File: config.mk
export PLATFORM = asap7
export DESIGN_NAME = nibble_serial_subtractor_flat
export DESIGN_NICKNAME = d
export VERILOG_FILES = /design/src/rtl/nibble_serial_subtractor_if.sv /design/src/rtl/nibble_serial_subtractor.sv /design/src/flat_wrapper.sv
export SDC_FILE = /design/constraint.sdc
export NUM_CORES = 1
export LEC_CHECK = 0
export ABC_CLOCK_PERIOD_IN_PS = 480
export CORE_UTILIZATION = 47
export CORNER = BC
export CTS_CLUSTER_DIAMETER = 30
export DETAILED_ROUTE_END_ITERATION = 8
export DONT_BUFFER_PORTS = 1
export PLACE_DENSITY = 0.65
export REMOVE_ABC_BUFFERS = 1
export SKIP_CTS_REPAIR_TIMING = 1
export SLEW_MARGIN = 20
export SYNTH_ARGS = -nofsm -noshare
export SYNTH_HDL_FRONTEND = slang
export SYNTH_SLANG_ARGS = --single-unit
export TNS_END_PERCENT = 30
File: constraint.sdc
# times in ps, capacitances in fF
create_clock -name CLK -period 480 [get_ports CLK]
set_input_delay 48 -clock CLK [delete_from_list [all_inputs] [get_ports CLK]]
set_output_delay 48 -clock CLK [all_outputs]
set_load 2 [all_outputs]
File: src/rtl/nibble_serial_subtractor_if.sv
// Handshake and data bundle for the nibble-serial subtractor.
// The requester drives START and the operands; the subtractor drives the status and result.
`timescale 1ns/1ps
interface nibble_serial_subtractor_if #(parameter int WIDTH = 8);
  logic             START;
  logic [WIDTH-1:0] A;
  logic [WIDTH-1:0] B;
  logic             BIN;
  logic             BUSY;
  logic             DONE;
  logic [WIDTH-1:0] D;
  logic             BOUT;
  logic             Z;

  modport master (output START, A, B, BIN, input BUSY, DONE, D, BOUT, Z);
  modport slave  (input START, A, B, BIN, output BUSY, DONE, D, BOUT, Z);
endinterface

File: src/rtl/nibble_serial_subtractor.sv
// Multi-cycle subtractor: D = A - B - BIN, one 4-bit slice per clock, LSB nibble first.
// Each slice is a 4-bit add-with-carry run as A + ~B + ~borrow.
//
//   state  | meaning
//   IDLE   | waiting for START
//   RUN    | one nibble processed per edge, result shifting into part_reg
//   DONE_S | one-cycle DONE pulse; START here begins the next operation
`timescale 1ns/1ps
module nibble_serial_subtractor #(
  parameter int WIDTH = 8
) (
  input  logic                    CLK,
  input  logic                    CLR_N,
  nibble_serial_subtractor_if.slave bus
);

  localparam int NIBBLES = WIDTH / 4;
  localparam int CW      = (NIBBLES > 1) ? $clog2(NIBBLES) : 1;
  localparam logic [CW-1:0] LAST_CNT = CW'(NIBBLES - 1);

  localparam logic [1:0] IDLE   = 2'd0;
  localparam logic [1:0] RUN    = 2'd1;
  localparam logic [1:0] DONE_S = 2'd2;

  logic [1:0]       state;
  logic [WIDTH-1:0] a_reg;
  logic [WIDTH-1:0] b_reg;
  logic [WIDTH-1:0] part_reg;
  logic [WIDTH-1:0] d_reg;
  logic             borrow;
  logic             bout_reg;
  logic             z_reg;
  logic [CW-1:0]    cnt;

  logic [4:0]       sum5;
  logic [WIDTH-1:0] result;

  // Operands shift right every RUN edge, so the active slice is always bits [3:0].
  always_comb begin
    sum5 = {1'b0, a_reg[3:0]} + {1'b0, ~b_reg[3:0]} + {4'b0000, ~borrow};
  end

  generate
    if (WIDTH == 4) begin : g_single
      always_comb result = sum5[3:0];
    end else begin : g_multi
      always_comb result = {sum5[3:0], part_reg[WIDTH-1:4]};
    end
  endgenerate

  always_ff @(posedge CLK or negedge CLR_N) begin
    if (!CLR_N) begin
      state    <= IDLE;
      a_reg    <= '0;
      b_reg    <= '0;
      part_reg <= '0;
      d_reg    <= '0;
      borrow   <= 1'b0;
      bout_reg <= 1'b0;
      z_reg    <= 1'b0;
      cnt      <= '0;
    end else begin
      case (state)
        IDLE, DONE_S: begin
          if (bus.START) begin
            a_reg    <= bus.A;
            b_reg    <= bus.B;
            borrow   <= bus.BIN;
            part_reg <= '0;
            cnt      <= '0;
            state    <= RUN;
          end else begin
            state <= IDLE;
          end
        end
        RUN: begin
          a_reg    <= a_reg >> 4;
          b_reg    <= b_reg >> 4;
          borrow   <= ~sum5[4];
          part_reg <= result;
          cnt      <= cnt + 1'b1;
          if (cnt == LAST_CNT) begin
            d_reg    <= result;
            bout_reg <= ~sum5[4];
            z_reg    <= (result == '0);
            cnt      <= '0;
            state    <= DONE_S;
          end
        end
        default: state <= IDLE;
      endcase
    end
  end

  assign bus.BUSY = (state == RUN);
  assign bus.DONE = (state == DONE_S);
  assign bus.D    = d_reg;
  assign bus.BOUT = bout_reg;
  assign bus.Z    = z_reg;

endmodule

File: src/flat_wrapper.sv
// flat-port wrapper written by rule: the top's interface ports become plain ports
module nibble_serial_subtractor_flat 
#(
  parameter int WIDTH = 8
)
  (CLK, CLR_N, bus_START, bus_A, bus_B, bus_BIN, bus_BUSY, bus_DONE, bus_D, bus_BOUT, bus_Z);
  nibble_serial_subtractor_if #(.WIDTH(WIDTH)) bus_i ();
  input  logic CLK;
  input  logic CLR_N;
  input wire logic [$bits(bus_i.START)-1:0] bus_START;
  input wire logic [$bits(bus_i.A)-1:0] bus_A;
  input wire logic [$bits(bus_i.B)-1:0] bus_B;
  input wire logic [$bits(bus_i.BIN)-1:0] bus_BIN;
  output wire logic [$bits(bus_i.BUSY)-1:0] bus_BUSY;
  output wire logic [$bits(bus_i.DONE)-1:0] bus_DONE;
  output wire logic [$bits(bus_i.D)-1:0] bus_D;
  output wire logic [$bits(bus_i.BOUT)-1:0] bus_BOUT;
  output wire logic [$bits(bus_i.Z)-1:0] bus_Z;
  assign bus_i.START = bus_START;
  assign bus_i.A = bus_A;
  assign bus_i.B = bus_B;
  assign bus_i.BIN = bus_BIN;
  assign bus_BUSY = bus_i.BUSY;
  assign bus_DONE = bus_i.DONE;
  assign bus_D = bus_i.D;
  assign bus_BOUT = bus_i.BOUT;
  assign bus_Z = bus_i.Z;
  nibble_serial_subtractor #(.WIDTH(WIDTH)) u_core (.CLK(CLK), .CLR_N(CLR_N), .bus(bus_i));
endmodule
==> impl_metrics.tcl, run 1 <==
set metrics [dict create \
    criticalPathCategory "register to output pin" \
    rows 25 \
    cts_root_buf "BUFx2" \
    synth_xor_area_share_pct 2.80 \
    synth_top_area_share_pct 56.2 \
    final.min_clock_period_ps 228 \
    final_core_utilization_pct 56.3 \
    finalCritPeriodShare_pct 47.5 \
    vias 1400 \
    gp_congestion 0.517 \
    htree_levels 2 \
    hold_class "input pin to register" \
    powerDensity_mw_per_mm2 21800 \
    rsz0062_at_grt "false" \
    synthFlopType "DFFASRHQNx1" \
    drc 0 \
    synth-seq-cells 34 \
    holdPathStages 1 \
    clk_pin_slew_worst_paths_ps 25 \
    start_kind "register" \
    power.leakage_nw 10.5 \
    first_iter_violations 31 \
    slew-limit-headroom_pct 65.0 \
    cp_cell_sequence "INVx3 > NAND2x1 > INVx4" \
    dp.cells 217 \
    grt_pass1_wl_um 635 \
    ff2ff_setup_slack_ps 254 \
    critPathSlowestCell "DFFASRHQNx1" \
    holdPathEnd "u_core.a_reg[2]" \
    dieArea_um2 80.7 \
    synth.most_common_cell "DFFASRHQNx1" \
    cts_tree "done" \
    synthSimpleGateAreaFrac_pct 9.16 \
    numClockSinks 34 \
    synth_cell_types 29 \
    grt_max_degree 35 \
    clock_skew_ps 4.06 \
    regToRegStartpoint "u_core.b_reg[0]" \
    die_w_um 8.98 \
    synth_comb_area_leader "compound AO/OA/AOI/OAI gates" \
    wl_um 397 \
    initial_core_util_pct 49.1 \
    ys_warn_count 1 \
    wl_per_cell_um 1.76 \
    viasPerCell 6.19 \
    overflow 0 \
    avgSynthCellArea_um2 0.165 \
    ios 32 \
    ff2ff_path_depth 6 \
    clock_latency_ps 38 \
    setup_viol 0 \
    cts_inserted_buffers 5 \
    dp_hpwl_um 287 \
    synth_seq_area_share_pct 56.2 \
    synthTopCellsByArea "DFFASRHQNx1, AO32x1, INVx1, AO221x1, OA21x2" \
    syn_to_final_growth_pct 14.5 \
    ant_nets 0 \
    maxSlewViolCount 0 \
    grt_pass1_vias 1291 \
    tns_ps 0 \
    hold_violations 0 \
    synth_area_um2 22.9 \
    fin_cells 226 \
    worstHoldStart "bus_A[2]" \
    synth_compound_area_share_pct 19.0 \
    path_max_fanout 12 \
    dr.pass1.iters 4 \
    core_area_um2 46.7 \
    status "completed" \
    worstMarginPinSlew_ps 112 \
    cts_buffer_depth 2 \
    cp.required_ps 432 \
    async_reset_ff_share_pct 100 \
    synthAdderAreaFrac_pct 4.07 \
    grt_use_total_pct 6.56 \
    crit_arrival_ps 180 \
    maxCapViolations 0 \
    nets 197 \
    io_buffers 0 \
    crit_buf_inv 2 \
    crit_path_end_kind "output pin" \
    cp_slowest_stage_delay_ps 73 \
    die_y_um 8.98 \
    drive_gt1_share_pct 21.6 \
    r2r-end "u_core.bus.Z" \
    synth_area_leader_cell "DFFASRHQNx1" \
    diodes 0 \
    cp_top_family "flip-flops" \
    peakVddDrop_v 0.00340 \
    fmax_mhz 4390 \
    synth_common_cells "DFFASRHQNx1, INVx1, AO32x1" \
    syn_inst 139 \
]
[placed cells by master (no fill, tap or decap), types with 2 or more instances in the layout]
cell type	instances
TIEHIx1	34
NOR2x1	6
NAND2x1	6
DFFASRHQNx1	34
AND2x2	3
AO32x1	13
FAx1	2
OAI22x1	3
AO221x1	5
OR2x2	2
INVx1	24
BUFx2	6
INVx4	2
OA21x2	7
AO21x1	8
MAJx2	4
XNOR2x2	3
BUFx8	3
INVx2	2
[stage by stage]
stage	hold slack (ps)	cell area (um2)	total power, mW	setup WS (ps)
after floorplan	31.1	23.8	0.468	264
after global placement	32.1	25.3	0.493	261
after detailed placement	32.0	25.3	0.496	256
after CTS	-10.6	26.2	0.572	253
after global routing	7.55	26.2	0.592	243
final	9.73	26.2	0.572	252
[final cells by class]
cell class	instances	area, um2
fillers	243	20.4
flip-flops and latches	34	12.9
multi-input cells	70	8.03
tie cells	34	1.49
well taps	50	1.46
inverters	29	1.41
clock buffers	8	0.889
repair buffers	1	0.0729
[logic make-up after synthesis]
logic type	Yosys count
DFF	34
and+or+nand+nor	22
adders and majority gates	6
xor gates and xnor gates	4
AOI/OAI and AO/OA	38
other	1
buffers and inverters	34
[worst max-delay path by stage]
stage,cells after the start,endpoint,start
2_1_floorplan,6,u_core.bus.Z,u_core.b_reg[0]
3_3_place_gp,6,u_core.bus.Z,u_core.b_reg[0]
3_5_place_dp,6,u_core.bus.Z,u_core.b_reg[0]
4_1_cts,3,bus_BUSY,u_core.state[0]
5_1_grt,3,bus_BUSY,u_core.state[0]
6_report,3,bus_BUSY,u_core.state[0]
[power breakdown]
group	internal, mW	leakage, nW	switching, mW
clock network	0.0420	0.674	0.0351
registers	0.178	3.87	0.0404
logic	0.128	6.00	0.148
[metal layers]
| layer | vias up | share of wire (%) | GRT usage (%) | routed length, um |
|---|---|---|---|---|
| M2 | 782 | 35 | 13.7 | 140 |
| M7 | - | 0 | 0 | 0 |
| M4 | 15 | 12 | 3.83 | 46 |
| M6 | 0 | 0 | 0 | 0 |
| M1 | 503 | - | - | - |
| M5 | 0 | 4.0 | 2.36 | 16 |
| M3 | 100 | 49 | 12.4 | 193 |
No activity file was read; power rests on OpenSTA's default activity.
==> run 2, diff against run 1 <==
- ABC_AREA: default -> 1
- ABC_CLOCK_PERIOD_IN_PS: 480 -> 200
- PLACE_DENSITY: 0.65 -> 0.68
- clock period: 480 -> 200 ps (I/O delays scaled with it)
==> impl_metrics.tcl, run 2 <==
set metrics [dict create \
    status "completed" \
    gp_congestion 0.511 \
    power.leakage_nw 13.1 \
    clock_skew_ps 3.27 \
    ant_nets 0 \
    place_ws_ps 5.36 \
    grt_pass1_vias 1469 \
    synth_seq_area_share_pct 52.5 \
    peakVddDrop_v 0.00894 \
    drive_gt1_share_pct 27.0 \
    nFillCells 260 \
    setup_viol 0 \
    ff_latch_area_um2 12.9 \
    crit_arrival_ps 222 \
    synth_area_um2 24.5 \
    ys_warn_count 1 \
    synthFlopType "DFFASRHQNx1" \
    dieArea_um2 85.1 \
    synthTopCellsByArea "DFFASRHQNx1, INVx1, AO221x1, AO32x1, NOR2x1" \
    fin_cells 289 \
    wl_per_cell_um 1.48 \
    syn_inst 161 \
    grt_use_total_pct 5.99 \
    grt_max_degree 35 \
    vias 1663 \
    die_y_um 9.23 \
    cts_buffer_depth 2 \
    clk_pin_slew_worst_paths_ps 23 \
    worstMarginPinSlew_ps 109 \
    dr.pass1.iters 4 \
    rsz0062_at_grt "true" \
    cts_inserted_buffers 5 \
    synth_top_area_share_pct 52.5 \
    synth_common_cells "INVx1, DFFASRHQNx1, NOR2x1" \
    synth.most_common_cell "INVx1" \
    wl_m3_um 220 \
    finalPower_mw 1.51 \
    syn_to_final_growth_pct 24.9 \
    initial_core_util_pct 48.7 \
    htree_levels 2 \
    hold_class "input pin to register" \
    drc 0 \
    die_w_um 9.23 \
    path_max_fanout 2 \
    cts_tree "done" \
    maxCapViolations 0 \
    synth_area_leader_cell "DFFASRHQNx1" \
    ff2ff_setup_slack_ps 3 \
    fmax_mhz 5090 \
    slew-limit-headroom_pct 65.8 \
    first_iter_violations 55 \
    powerDensity_mw_per_mm2 49200 \
    wl_m4_um 51 \
    clock_latency_ps 37 \
    cts_root_buf "BUFx2" \
    synth-seq-cells 34 \
    core_area_um2 50.4 \
    final_core_utilization_pct 60.8 \
    crit_path_end_kind "register" \
    rows 26 \
    diodes 0 \
    wl_um 428 \
    avgSynthCellArea_um2 0.152 \
    hold_violations 0 \
    layout.cells.most_common_list "BUFx2, INVx1, DFFASRHQNx1, TIEHIx1, NOR2x1" \
    async_reset_ff_share_pct 100 \
    cp.required_ps 225 \
    grt_pass1_wl_um 649 \
    ios 32 \
    setup_ws_ps 3.44 \
    overflow 0 \
    finalCritPeriodShare_pct 98.3 \
    nets 258 \
    start_kind "register" \
    worst_hold_slack_ps 7.03 \
    layout_commonest_cell "BUFx2" \
    multi_input_area_um2 8.94 \
    dp_hpwl_um 300 \
    maxSlewViolCount 0 \
    numClockSinks 34 \
    final.min_clock_period_ps 197 \
    criticalPathCategory "register to register" \
    viasPerCell 5.75 \
    m2Wirelength_um 140 \
    dp.cells 244 \
    io_buffers 0 \
    synth_cell_types 26 \
]
run 2: cell count changes in the layout (fill, tap and decap cells not counted), moves of 4 or more:
| cell | delta |
|---|---|
| BUFx2 | +36 |
| AND3x1 | +10 |
| INVx1 | +10 |
| NOR2x1 | +7 |
| BUFx3 | +5 |
| OA21x2 | -5 |
| NAND2x1 | +4 |
| OAI21x1 | +4 |
run 2: critical path: stages, from the launching register on:
cell and delay, ps:
DFFASRHQNx1 45, INVx2 10, FAx1 29, FAx1 47
OR3x1 26, NOR2x1 9, NAND2x1 8, OAI21x1 9
run 2: final timing paths:
check | from | endpoint | cells after the start
worst max register to register | u_core.a_reg[0] | u_core.bus.Z | 7
min in group asynchronous | CLR_N | u_core.bus.Z | 2
worst max-delay path | u_core.a_reg[0] | u_core.bus.Z | 7
worst min-delay path | bus_B[5] | u_core.b_reg[5] | 3
max in group asynchronous | CLR_N | u_core.b_reg[6] | 2
worst min register to register | u_core.bus.Z | u_core.bus.Z | 2
run 2: logic make-up after synthesis:
family                     synth area share, %
AOI/OAI and AO/OA                         17.5
xor gates and xnor gates                  1.96
adders and majority gates                 2.73
buffers and inverters                     10.9
DFF                                       52.5
other                                    0.178
and+or+nand+nor                           14.3
run 2: metrics by stage:
stage	TNS (ps)	area (um2)
after CTS	0	27.9
after global routing	-4.89	30.6
final	0	30.6
after global placement	0	27.0
after detailed placement	0	27.0
after floorplan	-4.26	24.9
run 2: where the power goes:
part | total (mW) | internal [mW] | switching [mW]
logic | 0.829 | 0.392 | 0.437
clock network | 0.185 | 0.101 | 0.0845
registers | 0.495 | 0.415 | 0.0800
run 2: layout make-up:
cell class	count	share of cell area, %
clock buffers	8	2.90
inverters	36	5.38
multi-input cells	82	29.2
flip-flops and latches	34	42.1
well taps	52	4.95
tie cells	34	4.85
repair buffers	43	10.7
run 2: layer usage:
layer | vias up | GRT usage, % | part of all wire [%]
M1 | 636 | - | -
M2 | 905 | 11.3 | 33
M3 | 105 | 11.7 | 51
M4 | 17 | 3.42 | 12
M5 | 0 | 3.13 | 3.5
M6 | 0 | 0 | 0
M7 | - | 0 | 0
==> run 3, diff against run 2 <==
- CORE_UTILIZATION: 47 -> 45
- MAX_ROUTING_LAYER: default -> M5
- PLACE_DENSITY: 0.68 -> 0.65
==> impl_metrics.tcl, run 3 (synthesis gave the netlist of run 2 again) <==
set metrics [dict create \
    status "completed" \
    regToRegStartpoint "u_core.borrow" \
    layout.cells.most_common_list "BUFx2, INVx1, DFFASRHQNx1, TIEHIx1, NOR2x1" \
    path_max_fanout 2 \
    fmax_mhz 5060 \
    peakVddDrop_v 0.00854 \
    grt_max_degree 35 \
    htree_levels 2 \
    grt_use_total_pct 7.71 \
    viasPerCell 5.60 \
    wl_um 421 \
    place_area_um2 27.1 \
    overflow 0 \
    slew-limit-headroom_pct 65.8 \
    dp_hpwl_um 305 \
    ant_nets 0 \
    maxSlewViolCount 0 \
    cts_inserted_buffers 5 \
    clock_skew_ps 3.63 \
    crit_arrival_ps 223 \
    holdPathStages 4 \
    crit_start "u_core.borrow" \
    powerDensity_mw_per_mm2 49600 \
    clockPowerShare_pct 11.7 \
    combPwrFrac_pct 55.9 \
    r2r-end "u_core.bus.Z" \
    worstMarginPinSlew_ps 109 \
    power.leakage_nw 13.1 \
    die_y_um 9.38 \
    dieArea_um2 88.1 \
    syn_to_final_growth_pct 25.7 \
    ff2ff_path_depth 6 \
    hold_class "input pin to register" \
    p_sw_mw 0.604 \
    start_kind "register" \
    clock_latency_ps 37 \
    drc 0 \
    setup_viol 0 \
    core_area_um2 53.5 \
    grt_pass1_wl_um 653 \
    cts_root_buf "BUFx2" \
    clk_pin_slew_worst_paths_ps 22 \
    die_w_um 9.38 \
    gp_congestion 0.549 \
    p_seq_share_pct 32.4 \
    worstHoldStart "bus_BIN" \
    crit_path_end_kind "register" \
    worstSetupEndpoint "u_core.bus.Z" \
    cts_buffer_depth 2 \
    grt_pass1_vias 1411 \
    cp.required_ps 225 \
    cts_tree "done" \
    hold_violations 0 \
    diodes 0 \
    rsz0062_at_grt "true" \
    io_buffers 0 \
    fin_cells 294 \
    maxCapViolations 0 \
    numClockSinks 34 \
    final.min_clock_period_ps 198 \
    p_int_mw 0.925 \
    drive_gt1_share_pct 27.5 \
    rows 27 \
    first_iter_violations 33 \
    ff2ff_setup_slack_ps 2 \
    layout_commonest_cell "BUFx2" \
    switching_share_pct 39.5 \
    dr.pass1.iters 2 \
    fin_area_um2 30.9 \
    finalCritPeriodShare_pct 98.8 \
    vias 1645 \
    wl_per_cell_um 1.43 \
    initial_core_util_pct 45.8 \
    ios 32 \
    criticalPathCategory "register to register" \
    dp.cells 247 \
    nets 261 \
]
run 3: cell count changes in the layout (fill, tap and decap cells not counted), sizes merged:
cell  change
BUF       +3
run 3: worst max-delay path, cell delays in order, from the launching register on:
cell	delay [ps]
DFFASRHQNx1	52
FAx1	34
FAx1	47
OR3x1	26
NOR2x1	10
NAND2x1	8
OAI21x1	9
run 3: final cells by class:
class / count / area [um2]
inverters: 36 / 1.63
fillers: 275 / 22.7
clock buffers: 8 / 0.846
repair buffers: 46 / 3.48
tie cells: 34 / 1.49
well taps: 54 / 1.57
multi-input cells: 82 / 8.94
flip-flops and latches: 34 / 12.9
run 3: power by group through the flow:
stage / clock [mW] / sequential, mW / combinational (mW)
after floorplan: 0 / 0.510 / 0.617
after global placement: 0 / 0.501 / 0.733
after detailed placement: 0 / 0.504 / 0.739
after CTS: 0.181 / 0.496 / 0.740
after global routing: 0.188 / 0.502 / 0.897
final: 0.179 / 0.495 / 0.855
run 3: how the worst min path moves through the flow:
stage / to / slack [ps]
global placement: u_core.bus.D[3] / 4
global route: u_core.borrow / 5
detailed placement: u_core.bus.D[3] / 4
CTS: u_core.bus.D[4] / -39
finish: u_core.borrow / 7
floorplan: u_core.a_reg[0] / 3
run 3: per-layer routing:
layer  up-vias  track usage (%)  wire, um
M1         642                -         -
M2         903             12.6       155
M3          85             11.3       213
M4          15             3.03        39
M5           0             2.19        12
M6           0                -         0
M7           -                -         0
run 3: per-stage QoR:
| step | util [%] | setup TNS [ps] | hold WS (ps) | total power [mW] | setup WS [ps] |
|---|---|---|---|---|---|
| after floorplan | - | -4.26 | 3.10 | 1.13 | -4.26 |
| after global placement | 50.7 | 0 | 4.09 | 1.23 | 9.07 |
| after detailed placement | 50.7 | 0 | 3.92 | 1.24 | 5.84 |
| after CTS | 52.3 | 0 | -39.1 | 1.42 | 3.29 |
| after global routing | 57.6 | -3.96 | 5.38 | 1.59 | -3.96 |
| final | 57.6 | 0 | 6.81 | 1.53 | 2.37 |
